$ cat config.mk
export PLATFORM = ihp-sg13g2
export DESIGN_NAME = can_tx_scheduler_flat
export DESIGN_NICKNAME = d
export VERILOG_FILES = /design/src/rtl/can_tx_scheduler_pkg.sv /design/src/rtl/can_tx_scheduler_if.sv /design/src/rtl/can_tx_scheduler_arbiter.sv /design/src/rtl/can_tx_scheduler.sv /design/src/flat_wrapper.sv
export SDC_FILE = /design/constraint.sdc
export NUM_CORES = 1
export LEC_CHECK = 0
export ABC_AREA = 1
export BUFFER_PORTS_ARGS = -buffer_cell sg13g2_buf_2
export CORE_ASPECT_RATIO = 0.7
export CORE_MARGIN = 20
export CORE_UTILIZATION = 43
export DETAILED_ROUTE_END_ITERATION = 10
export SYNTH_ARGS = -nofsm -noshare
export SYNTH_HDL_FRONTEND = slang
export SYNTH_SLANG_ARGS = --single-unit
$ cat constraint.sdc
create_clock -name clk -period 3.1 [get_ports clk]
set_input_delay 0.465 -clock clk [delete_from_list [all_inputs] [get_ports clk]]
set_output_delay 0.465 -clock clk [all_outputs]
set_load 0.005 [all_outputs]
$ cat src/rtl/can_tx_scheduler_pkg.sv
// Shared CAN definitions: frame field widths and scheduler state encodings.
package can_tx_scheduler_pkg;

  localparam int unsigned CAN_ID_W   = 11;
  localparam int unsigned CAN_DATA_W = 64;

  typedef enum logic [2:0] {
    ST_IDLE   = 3'd0,
    ST_SELECT = 3'd1,
    ST_LOAD   = 3'd2,
    ST_START  = 3'd3,
    ST_BUSY   = 3'd4,
    ST_DONE   = 3'd5,
    ST_ERR    = 3'd6
  } sched_state_t;

endpackage

$ cat src/rtl/can_tx_scheduler_if.sv
// Host-write and transmitter-side signal bundle of the CAN TX scheduler.
//   sched_en, wr_*       : host control and mailbox write port
//   txing                : transmitter busy flag (asynchronous phase)
//   address_tx/tx_data   : frame presented to the transmitter
//   tx_start             : launch request
//   pend/busy/done/done_slot/err/wr_rej : status back to the host
// slave = scheduler side, master = host/transmitter side.
interface can_tx_scheduler_if #(
  parameter int unsigned NUM_SLOT = 4
);
  import can_tx_scheduler_pkg::*;

  localparam int unsigned SLOT_W = $clog2(NUM_SLOT);

  logic                  sched_en;
  logic                  wr_en;
  logic [SLOT_W-1:0]     wr_slot;
  logic [CAN_ID_W-1:0]   wr_id;
  logic [CAN_DATA_W-1:0] wr_data;
  logic                  txing;
  logic [CAN_ID_W-1:0]   address_tx;
  logic [CAN_DATA_W-1:0] tx_data;
  logic                  tx_start;
  logic [NUM_SLOT-1:0]   pend;
  logic                  busy;
  logic                  done;
  logic [SLOT_W-1:0]     done_slot;
  logic                  err;
  logic                  wr_rej;

  modport slave (
    input  sched_en, wr_en, wr_slot, wr_id, wr_data, txing,
    output address_tx, tx_data, tx_start, pend, busy, done, done_slot, err, wr_rej
  );

  modport master (
    output sched_en, wr_en, wr_slot, wr_id, wr_data, txing,
    input  address_tx, tx_data, tx_start, pend, busy, done, done_slot, err, wr_rej
  );

endinterface

$ cat src/rtl/can_tx_scheduler_arbiter.sv
// can_id_arbiter: combinational selector over pending mailbox slots.
//   pend      : per-slot pending flags
//   ids       : stored CAN identifiers per slot
//   win_slot  : lowest-ID pending slot (ties go to the lowest index)
//   win_valid : at least one slot pending
module can_id_arbiter
  import can_tx_scheduler_pkg::*;
#(
  parameter int unsigned NUM_SLOT = 4
) (
  input  logic [NUM_SLOT-1:0]         pend,
  input  logic [CAN_ID_W-1:0]         ids [NUM_SLOT],
  output logic [$clog2(NUM_SLOT)-1:0] win_slot,
  output logic                        win_valid
);

  localparam int unsigned SLOT_W = $clog2(NUM_SLOT);

  logic [CAN_ID_W-1:0] best_id;

  // Strict less-than keeps the earlier (lower) index on equal IDs.
  always_comb begin
    win_valid = 1'b0;
    win_slot  = '0;
    best_id   = '1;
    for (int unsigned i = 0; i < NUM_SLOT; i++) begin
      if (pend[i] && (!win_valid || ids[i] < best_id)) begin
        win_valid = 1'b1;
        win_slot  = SLOT_W'(i);
        best_id   = ids[i];
      end
    end
  end

endmodule

$ cat src/rtl/can_tx_scheduler.sv
// can_tx_scheduler: shares one CAN transmitter among NUM_SLOT mailboxes,
// launching the lowest-ID pending frame and retiring it on completion.
//   clk, rst : system clock, synchronous active-high reset
//   bus      : can_tx_scheduler_if.slave (writes, transmitter handshake, status)
// Parameters: NUM_SLOT mailbox count (2..8), TIMEOUT cycles allowed in
// START or BUSY before the frame is aborted (and later retried).
module can_tx_scheduler
  import can_tx_scheduler_pkg::*;
#(
  parameter int unsigned NUM_SLOT = 4,
  parameter int unsigned TIMEOUT  = 50000
) (
  input logic               clk,
  input logic               rst,
  can_tx_scheduler_if.slave bus
);

  localparam int unsigned SLOT_W = $clog2(NUM_SLOT);
  localparam int unsigned CNT_W  = $clog2(TIMEOUT);
  localparam logic [CNT_W-1:0]  CNT_LAST  = CNT_W'(TIMEOUT - 1);
  localparam logic [SLOT_W:0]   SLOT_LIM  = (SLOT_W + 1)'(NUM_SLOT);

  sched_state_t          state, state_nx;
  logic [CAN_ID_W-1:0]   id_mem   [NUM_SLOT];
  logic [CAN_DATA_W-1:0] data_mem [NUM_SLOT];
  logic [NUM_SLOT-1:0]   pend_q;
  logic [SLOT_W-1:0]     act_slot;
  logic [SLOT_W-1:0]     win_slot;
  logic                  win_valid;
  logic [CNT_W-1:0]      cnt;
  logic                  txing_m, txing_s;
  logic [CAN_ID_W-1:0]   addr_q;
  logic [CAN_DATA_W-1:0] data_q;
  logic [SLOT_W-1:0]     done_slot_q;
  logic                  wr_rej_q;
  logic                  act_locked, wr_in_range, wr_ok, wr_ref, sel_fwd;

  can_id_arbiter #(.NUM_SLOT(NUM_SLOT)) u_arb (
    .pend      (pend_q),
    .ids       (id_mem),
    .win_slot  (win_slot),
    .win_valid (win_valid)
  );

  assign act_locked  = (state != ST_IDLE) && (state != ST_SELECT);
  assign wr_in_range = {1'b0, bus.wr_slot} < SLOT_LIM;
  assign wr_ok       = bus.wr_en && wr_in_range && !(act_locked && (bus.wr_slot == act_slot));
  assign wr_ref      = bus.wr_en && !wr_ok;
  // A write landing on the winner during SELECT is forwarded so the frame
  // latched for the transmitter matches what ends up in storage.
  assign sel_fwd     = wr_ok && (bus.wr_slot == win_slot);

  // Mailbox storage and pending flags. A write to the active slot is refused
  // in DONE, so the clear and a write never target the same slot.
  always_ff @(posedge clk) begin
    if (rst) begin
      pend_q <= '0;
      for (int unsigned i = 0; i < NUM_SLOT; i++) begin
        id_mem[i]   <= '0;
        data_mem[i] <= '0;
      end
    end else begin
      if (state == ST_DONE) pend_q[act_slot] <= 1'b0;
      if (wr_ok) begin
        pend_q[bus.wr_slot]   <= 1'b1;
        id_mem[bus.wr_slot]   <= bus.wr_id;
        data_mem[bus.wr_slot] <= bus.wr_data;
      end
    end
  end

  always_ff @(posedge clk) begin
    if (rst) begin
      state       <= ST_IDLE;
      act_slot    <= '0;
      cnt         <= '0;
      addr_q      <= '0;
      data_q      <= '0;
      done_slot_q <= '0;
      wr_rej_q    <= 1'b0;
      txing_m     <= 1'b0;
      txing_s     <= 1'b0;
    end else begin
      state    <= state_nx;
      txing_m  <= bus.txing;
      txing_s  <= txing_m;
      wr_rej_q <= wr_ref;
      // Frame is captured on the SELECT->LOAD edge so it is already valid
      // during LOAD, one cycle ahead of tx_start.
      if (state == ST_SELECT && win_valid) begin
        act_slot <= win_slot;
        addr_q   <= sel_fwd ? bus.wr_id   : id_mem[win_slot];
        data_q   <= sel_fwd ? bus.wr_data : data_mem[win_slot];
      end
      case (state)
        ST_LOAD:  cnt <= '0;
        ST_START: begin
          if (state_nx == ST_BUSY)       cnt <= '0;
          else if (state_nx == ST_START) cnt <= cnt + CNT_W'(1);
        end
        ST_BUSY:  if (state_nx == ST_BUSY) cnt <= cnt + CNT_W'(1);
        default:  ;
      endcase
      if (state == ST_BUSY && state_nx == ST_DONE) done_slot_q <= act_slot;
    end
  end

  always_comb begin
    state_nx = state;
    case (state)
      ST_IDLE:   if (bus.sched_en && (|pend_q)) state_nx = ST_SELECT;
      ST_SELECT: state_nx = win_valid ? ST_LOAD : ST_IDLE;
      ST_LOAD:   state_nx = ST_START;
      ST_START: begin
        if (txing_s)              state_nx = ST_BUSY;
        else if (cnt == CNT_LAST) state_nx = ST_ERR;
      end
      ST_BUSY: begin
        if (!txing_s)             state_nx = ST_DONE;
        else if (cnt == CNT_LAST) state_nx = ST_ERR;
      end
      ST_DONE:   state_nx = ST_IDLE;
      ST_ERR:    state_nx = ST_IDLE;
      default:   state_nx = ST_IDLE;
    endcase
  end

  assign bus.address_tx = addr_q;
  assign bus.tx_data    = data_q;
  assign bus.tx_start   = (state == ST_START);
  assign bus.pend       = pend_q;
  assign bus.busy       = (state != ST_IDLE);
  assign bus.done       = (state == ST_DONE);
  assign bus.done_slot  = done_slot_q;
  assign bus.err        = (state == ST_ERR);
  assign bus.wr_rej     = wr_rej_q;

endmodule

$ cat src/flat_wrapper.sv
// flat-port wrapper written by rule: the top's interface ports become plain ports
module can_tx_scheduler_flat import can_tx_scheduler_pkg::*;
#(
  parameter int unsigned NUM_SLOT = 4,
  parameter int unsigned TIMEOUT  = 50000
)
  (clk, rst, bus_sched_en, bus_wr_en, bus_wr_slot, bus_wr_id, bus_wr_data, bus_txing, bus_address_tx, bus_tx_data, bus_tx_start, bus_pend, bus_busy, bus_done, bus_done_slot, bus_err, bus_wr_rej);
  can_tx_scheduler_if #(.NUM_SLOT(NUM_SLOT)) bus_i ();
  input logic clk;
  input logic rst;
  input wire logic [$bits(bus_i.sched_en)-1:0] bus_sched_en;
  input wire logic [$bits(bus_i.wr_en)-1:0] bus_wr_en;
  input wire logic [$bits(bus_i.wr_slot)-1:0] bus_wr_slot;
  input wire logic [$bits(bus_i.wr_id)-1:0] bus_wr_id;
  input wire logic [$bits(bus_i.wr_data)-1:0] bus_wr_data;
  input wire logic [$bits(bus_i.txing)-1:0] bus_txing;
  output wire logic [$bits(bus_i.address_tx)-1:0] bus_address_tx;
  output wire logic [$bits(bus_i.tx_data)-1:0] bus_tx_data;
  output wire logic [$bits(bus_i.tx_start)-1:0] bus_tx_start;
  output wire logic [$bits(bus_i.pend)-1:0] bus_pend;
  output wire logic [$bits(bus_i.busy)-1:0] bus_busy;
  output wire logic [$bits(bus_i.done)-1:0] bus_done;
  output wire logic [$bits(bus_i.done_slot)-1:0] bus_done_slot;
  output wire logic [$bits(bus_i.err)-1:0] bus_err;
  output wire logic [$bits(bus_i.wr_rej)-1:0] bus_wr_rej;
  assign bus_i.sched_en = bus_sched_en;
  assign bus_i.wr_en = bus_wr_en;
  assign bus_i.wr_slot = bus_wr_slot;
  assign bus_i.wr_id = bus_wr_id;
  assign bus_i.wr_data = bus_wr_data;
  assign bus_i.txing = bus_txing;
  assign bus_address_tx = bus_i.address_tx;
  assign bus_tx_data = bus_i.tx_data;
  assign bus_tx_start = bus_i.tx_start;
  assign bus_pend = bus_i.pend;
  assign bus_busy = bus_i.busy;
  assign bus_done = bus_i.done;
  assign bus_done_slot = bus_i.done_slot;
  assign bus_err = bus_i.err;
  assign bus_wr_rej = bus_i.wr_rej;
  can_tx_scheduler #(.NUM_SLOT(NUM_SLOT), .TIMEOUT(TIMEOUT)) u_core (.clk(clk), .rst(rst), .bus(bus_i));
endmodule
==> impl_results.md, run 1 <==
- Clock latency on the worst-skew pair: 0.29 ns
- Worst EP required: about 3.3 ns
- R2R depth: 54
- Crit. End Element: flip-flop
- WL/cell: 25.1 µm
- Num CTS Buffers: 60
- First-pass GRT wire length: ~140000 µm
- Drt via density: 5.53
- Slew @ Worst Pin: 0.523 ns
- Number of global-route vias before repair: 20661
- Status: finished with violations
- Die footprint: about 120000 µm²
- Total wire length: 90100 µm
- Layout cell share with drive strength beyond 1: 15.8%
- RSZ-0062 raised after global routing: yes
- Routability cong.: 0.519
- IO Count: 168
- Port Buf Inserts: about 170
- Bufs and invs on worst path: 5
- Seq/Total Area, Yosys: about half
- Final ANT Viol Nets: 0
- #FFs+latches synth: 405
- Unique masters post-synth: 36
- Max-cap violations: 0
- Die Y: 295 µm
- Worst min path class: reg2reg
- Min-delay src: u_core.txing_m
- Total GRT Usage: roughly 9.6%
- Row cnt: 66
- Area delta synth->final: 23.8%
- Die width: 405 µm
- Startpoint Class: flip-flop
- Hold Vio Cnt, Final: 0
- Clock Sink Count: 405
- Metal4 WL: roughly 2300 µm
- Worst path slowest cell: dfrbpq_2
- Crit path depth: 54
- Syn Std Cell Area: about 40000 µm²
- P_leak: 2850 nW
- ANT cells: 0
- CTS clk-pin slew, worst paths: 0.03 ns
- DR WL Metal3: about 41000 µm
- Initial antenna violation count: 0
- R2R setup slack: -0.69 ns
- Synth warn: 1
- Synth Instances: roughly 2700
- Core ar.: 90900 µm²
- Post-Route Setup TNS: -49.82 ns
- Critical path origin: u_core.bus.pend[0]
- Post-route setup slack: -0.686 ns
- Max-fanout violation count: 0
- Setup CP Type: reg2reg
- Final HPWL DP: 71400 µm
- Cell family with most CP delay: simple AND/OR/NAND/NOR gates
- Wire length on Metal2: 46900 µm
- Worst-path maximum fanout: 8
- Grt total ovfl: 0
- CTS tree: done
- CP dominant cell by count: nand2_2
- Root buffer cell: buf_16
- Failing checks: negative setup slack
- First-pass DRT Iterations: 7
- FMAX: approximately 260 MHz
- Slowest stage delay, CP: roughly 0.26 ns
- Crit path time final: 3.79 ns
- FF-to-FF End: u_core.bus.tx_data[11]
- Pwr Total: 13.4 mW
- Setup crit end: u_core.bus.tx_data[11]
- Initial core utilization: around 44%
- Worst R2R Start: u_core.bus.pend[0]
- Peak VDD IR: 5550 µV
- Via count: 19861
- Final Skew: 0.00918 ns
- Final Util: 54.5%
- Largest net degree at the start of global routing: 9
- # Taps: 0
- Avg Inst Size Synth: about 15 µm²
- Htree depth: 3
- Filler cells: 5199
- Slew Limit Fails: 0
- Pwr dens: between 200 and 300 nW/µm²
- Pre-CTS setup slack: -0.662 ns
- Worst EP arrival: between 3 and 4 ns
- Finish-stage setup viols: 77
- CTS Hold Bufs: 0
- # DRC: 0
- Initial DRC Count: 865
- CTS max path bufs: 3
- Area of the multi-input gates: 16800 µm²
- Final worst path period share: 122%
- Final net count: ~3700
- Max-slew headroom: between 70% and 80%
- Seq. cell area: 19800 µm²
[cells in the mapped netlist, drive strengths merged]
cell type    count  area [µm²]
o21ai          331        3000
nand2b          71         650
and2             1        9.07
dlygate4sd2     11         160
nor3            30         279
nor2           503        3670
tiehi            1        7.26
nand3b           2        25.4
nor4             4        43.5
a21oi          205        2160
xnor2            3        43.5
a22oi           12         130
nor2b            9        92.5
or2              1        9.07
and3             1        12.7
nand2          477        3810
nand3          292        2650
inv            164         943
dfrbpq         405       19800
a221oi           1        14.5
buf            206        2430
nand4            4        43.5
[worst min-delay path by stage]
stage                          end  slack [ns]  depth (start not counted)
finish              u_core.txing_s        0.26                          1
global route        u_core.txing_s        0.27                          1
CTS                 u_core.txing_s        0.26                          1
detailed placement  u_core.txing_s        0.25                          1
global placement    u_core.txing_s        0.25                          1
floorplan           u_core.txing_s        0.25                          1
[what timing repair did]
item / CTS / global route
hold endpoints to repair: 0 / 0
pin swaps: 18 / 9
setup endpoints to repair: 77 / 77
setup buffers: 19 / 5
resized for setup: 75 / 18
[layer usage]
layer | vias up | part of all wire (%) | global-route usage (%)
Metal2 | 8966 | 52 | 22.7
Metal1 | 10482 | - | -
Metal5 | - | 0 | 0
Metal4 | 0 | 2.5 | 0.112
Metal3 | 413 | 45 | 16.2
[flip-flops by register name (all words and copies together), names as in the netlist]
name                   flops
u_core.data_mem          256
u_core.bus.tx_data        64
u_core.id_mem             44
u_core.cnt                16
u_core.bus.address_tx     11
u_core.bus.pend            4
u_core.state               3
u_core.act_slot            2
u_core.bus.done_slot       2
u_core.bus.wr_rej          1
u_core.txing_m             1
u_core.txing_s             1
[kinds of logic after synthesis]
group | share of synthesized area (%)
simple gates | 28.2
compound gates | 13.3
flops | 49.6
buf+inv | 8.84
xor+xnor | 0.109
other cells | 0.0181
[layout by cell type, fill, tap and decap left out]
cell        n
a21oi_1   142
a21oi_2    63
a221oi_1    1
a22oi_1    12
and2_1      1
and3_1      1
buf_1     312
buf_16     72
buf_2     210
buf_4      29
buf_8      49
dfrbpq_1  404
dfrbpq_2    1
inv_1     158
inv_16      2
inv_2       3
inv_4       1
nand2_1   367
nand2_2   110
nand2b_1   70
nand2b_2    1
nand3_1   292
nand3b_1    2
nand4_1     4
nor2_1    482
nor2_2     21
nor2b_1     6
nor2b_2     3
nor3_1     27
nor3_2      3
nor4_1      4
o21ai_1   331
or2_1       1
tiehi     405
xnor2_1     3
[area by class of cell]
cell class | count | share of cell area [%]
flip-flops and latches | 405 | 40.0
clock buffers | 66 | 6.00
multi-input cells | 1947 | 33.9
repair buffers | 606 | 12.2
tie cells | 405 | 5.93
inverters | 164 | 1.94
[through the flow]
step           area, µm²  hold slack [ns]  instances
2_1_floorplan      43100            0.246       3138
3_3_place_gp       45800            0.248       3503
3_5_place_dp       45800            0.252       3503
4_1_cts            49500            0.259       3588
5_1_grt            49600            0.269       3593
6_report           49600            0.257       3593
[report_power, final]
group	switching [mW]	total, mW	internal (mW)
combinational	0.803	1.32	0.512
sequential	0.0677	7.37	7.30
clock	1.60	4.67	3.07
total	2.47	13.4	10.9
No activity file was read; power rests on OpenSTA's default activity.
==> run 2: changes to the inputs <==
Settings changed: CORE_UTILIZATION 43 to 31.
==> run 2 against run 1 <==
  * The run still ends with negative setup slack unresolved
  * Total power is 0.46% higher
  * Final cell count is 0.39% higher
  * Sequential power hardly changed
  * First-iteration DRC count is 7.2% lower
  * Setup slack better by 0.11 ns
  * Hold slack better by 0.0070 ns
  * Wire length is 5.7% higher
==> impl_results.md, run 2 (synthesis results as in run 1) <==
- Number of global-route vias before repair: 20514 (was 20661)
- Failing checks: negative setup slack (unchanged)
- Drt via density: 5.39 (was 5.53)
- Root buffer cell: buf_16 (unchanged)
- Wire length on Metal2: 47200 µm (was 46900 µm)
- Slew @ Worst Pin: 0.576 ns (was 0.523 ns)
- Final Skew: 0.0108 ns (was 0.00918 ns)
- P_leak: 5040 nW (was 2850 nW)
- Clock latency on the worst-skew pair: 0.30 ns (was 0.29 ns)
- Pre-CTS setup slack: -0.874 ns (was -0.662 ns)
- Htree depth: 3 (unchanged)
- Final worst path period share: 119% (was 122%)
- Slowest stage delay, CP: 0.28 ns (was 0.26 ns)
- ANT cells: 0 (unchanged)
- Pwr dens: 269 nW/µm² (about the same)
- CTS clk-pin slew, worst paths: 0.03 ns (about the same)
- Max-cap violations: 0 (unchanged)
- RSZ-0062 raised after global routing: yes (unchanged)
- Setup CP Type: reg2reg (unchanged)
- Port Buf Inserts: 167 (unchanged)
- # Taps: 0 (unchanged)
- CTS max path bufs: 3 (unchanged)
- Status: finished with violations (unchanged)
- Max-fanout violation count: 0 (unchanged)
- Metal4 WL: 1340 µm (was 2270 µm)
- Clock Sink Count: 405 (unchanged)
- Largest net degree at the start of global routing: 9 (unchanged)
- Worst path slowest cell: dfrbpq_2 (unchanged)
- Cell family with most CP delay: simple AND/OR/NAND/NOR gates (unchanged)
- Register bank with the most flops: u_core.data_mem (unchanged)
- IO Count: 168 (unchanged)
- Worst min path class: reg2reg (unchanged)
- Crit. End Element: flip-flop (unchanged)
- Bufs and invs on worst path: 10 (was 5)
- Final ANT Viol Nets: 0 (unchanged)
- Routability cong.: 0.483 (was 0.519)
- Post-route setup slack: -0.575 ns (was -0.686 ns)
- CTS tree: done (unchanged)
- Initial antenna violation count: 0 (unchanged)
- Placement Cell Area: 46300 µm² (was 45800 µm²)
- Final Cell Area: 49900 µm² (was 49600 µm²)
- Peak VDD IR: 5470 µV (was 5550 µV)
- First-pass GRT wire length: 143000 µm (was 140000 µm)
- Grt total ovfl: 0 (unchanged)
- WL/cell: 26.4 µm (was 25.1 µm)
- Total GRT Usage: 7.57% (was 9.61%)
- Worst EP required: 3.26 ns (was 3.25 ns)
- FMAX: 272 MHz (was 264 MHz)
- DR WL Metal3: 46700 µm (was 41000 µm)
- Via count: 19435 (was 19861)
- Die width: 470 µm (was 405 µm)
- Initial DRC Count: 803 (was 865)
- Startpoint Class: flip-flop (unchanged)
- Hold Vio Cnt, Final: 0 (unchanged)
- CP dominant cell by count: nand2_2 (unchanged)
- Filler cells: 8055 (was 5199)
- Max-slew headroom: 77.0% (was 79.1%)
- Layout cell share with drive strength beyond 1: 15.9% (was 15.8%)
- CTS Hold Bufs: 0 (unchanged)
- Initial core utilization: 31.6% (was 44.0%)
- Worst EP arrival: 3.83 ns (was 3.94 ns)
- # DRC: 0 (unchanged)
- Total wire length: 95300 µm (was 90100 µm)
- Final net count: 3685 (was 3671)
- Slew Limit Fails: 0 (unchanged)
- Die Y: 341 µm (was 295 µm)
- Core ar.: 127000 µm² (was 90900 µm²)
- First-pass DRT Iterations: 4 (was 7)
- Die footprint: 160000 µm² (was 120000 µm²)
- Area delta synth->final: 24.5% (was 23.8%)
- Finish-stage setup viols: 77 (unchanged)
- Row cnt: 78 (was 66)
- Crit path time final: 3.67 ns (was 3.79 ns)
- Commonest non-fill, non-tap cell in the layout: nor2_1 (unchanged)
- Commonest non-fill, non-tap cells in the layout: nor2_1 (481), tiehi (405), dfrbpq_1 (404), nand2_1 (367), o21ai_1 (331) (was nor2_1 (482), tiehi (405), dfrbpq_1 (404), nand2_1 (367), o21ai_1 (331))
- Number of flip-flops in the largest register: 256 (unchanged)
- Final HPWL DP: 74900 µm (was 71400 µm)
- Worst-path maximum fanout: 8 (unchanged)
- Num CTS Buffers: 60 (unchanged)
-- run 2: final cells by class --
type / instances / area [µm²] / share of cell area [%]
Sequential cell: 405 / 19800 / 39.8
Tie cell: 405 / 2940 / 5.90
Timing Repair Buffer: 620 / 6390 / 12.8
Inverter: 164 / 949 / 1.90
Multi-Input combinational cell: 1947 / 16800 / 33.6
Clock buffer: 66 / 2970 / 5.96
-- run 2: routing by layer --
| metal | track usage, % | vias to the layer above | share of wire [%] |
|---|---|---|---|
| Metal1 | - | 10540 | - |
| Metal2 | 16.6 | 8655 | 50 |
| Metal3 | 13.9 | 238 | 49 |
| Metal4 | 0 | 2 | 1.4 |
| Metal5 | 0 | - | 0.043 |
-- run 2: what timing repair did --
| item | in CTS | in global routing |
|---|---|---|
| resized for setup | 69 | 9 |
| setup buffers | 19 | 3 |
| pin swaps | 22 | 3 |
| setup endpoints to repair | 77 | 77 |
-- run 2: worst register-to-register path: cells and delay by family, from the launching register on --
kind                      cells  stage delay [ns]
and+or+nand+nor              31             1.87
buffers and inverters        10             0.97
AOI/OAI and AO/OA             4             0.29
DFF                           1             0.28
xor gates and xnor gates      1             0.14
-- run 2: worst paths after layout --
path,slack [ns],startpoint,depth (start not counted),endpoint
min,0.26,u_core.txing_m,1,u_core.txing_s
max reg2reg,-0.57,u_core.bus.pend[0],46,u_core.bus.address_tx[10]
max,-0.57,u_core.bus.pend[0],46,u_core.bus.address_tx[10]
min reg2reg,0.26,u_core.txing_m,1,u_core.txing_s
-- run 2: where the power goes --
part | switching, mW | internal, mW
Combinational | 0.813 | 0.531
Clock | 1.63 | 3.07
Sequential | 0.0687 | 7.30
-- run 2: through the flow --
stage / setup TNS, ns / utilization (%) / cells / power [mW] / hold WS [ns]
3_5_place_dp: -47.23 / 36.6 / 3520 / 8.70 / 0.251
4_1_cts: -35.48 / 39.4 / 3604 / 13.5 / 0.258
3_3_place_gp: -39.80 / 36.6 / 3519 / 8.69 / 0.248
5_1_grt: -64.72 / 39.4 / 3607 / 13.8 / 0.258
6_report: -39.84 / 39.4 / 3607 / 13.4 / 0.264
2_1_floorplan: -13.70 / - / 3138 / 8.24 / 0.246
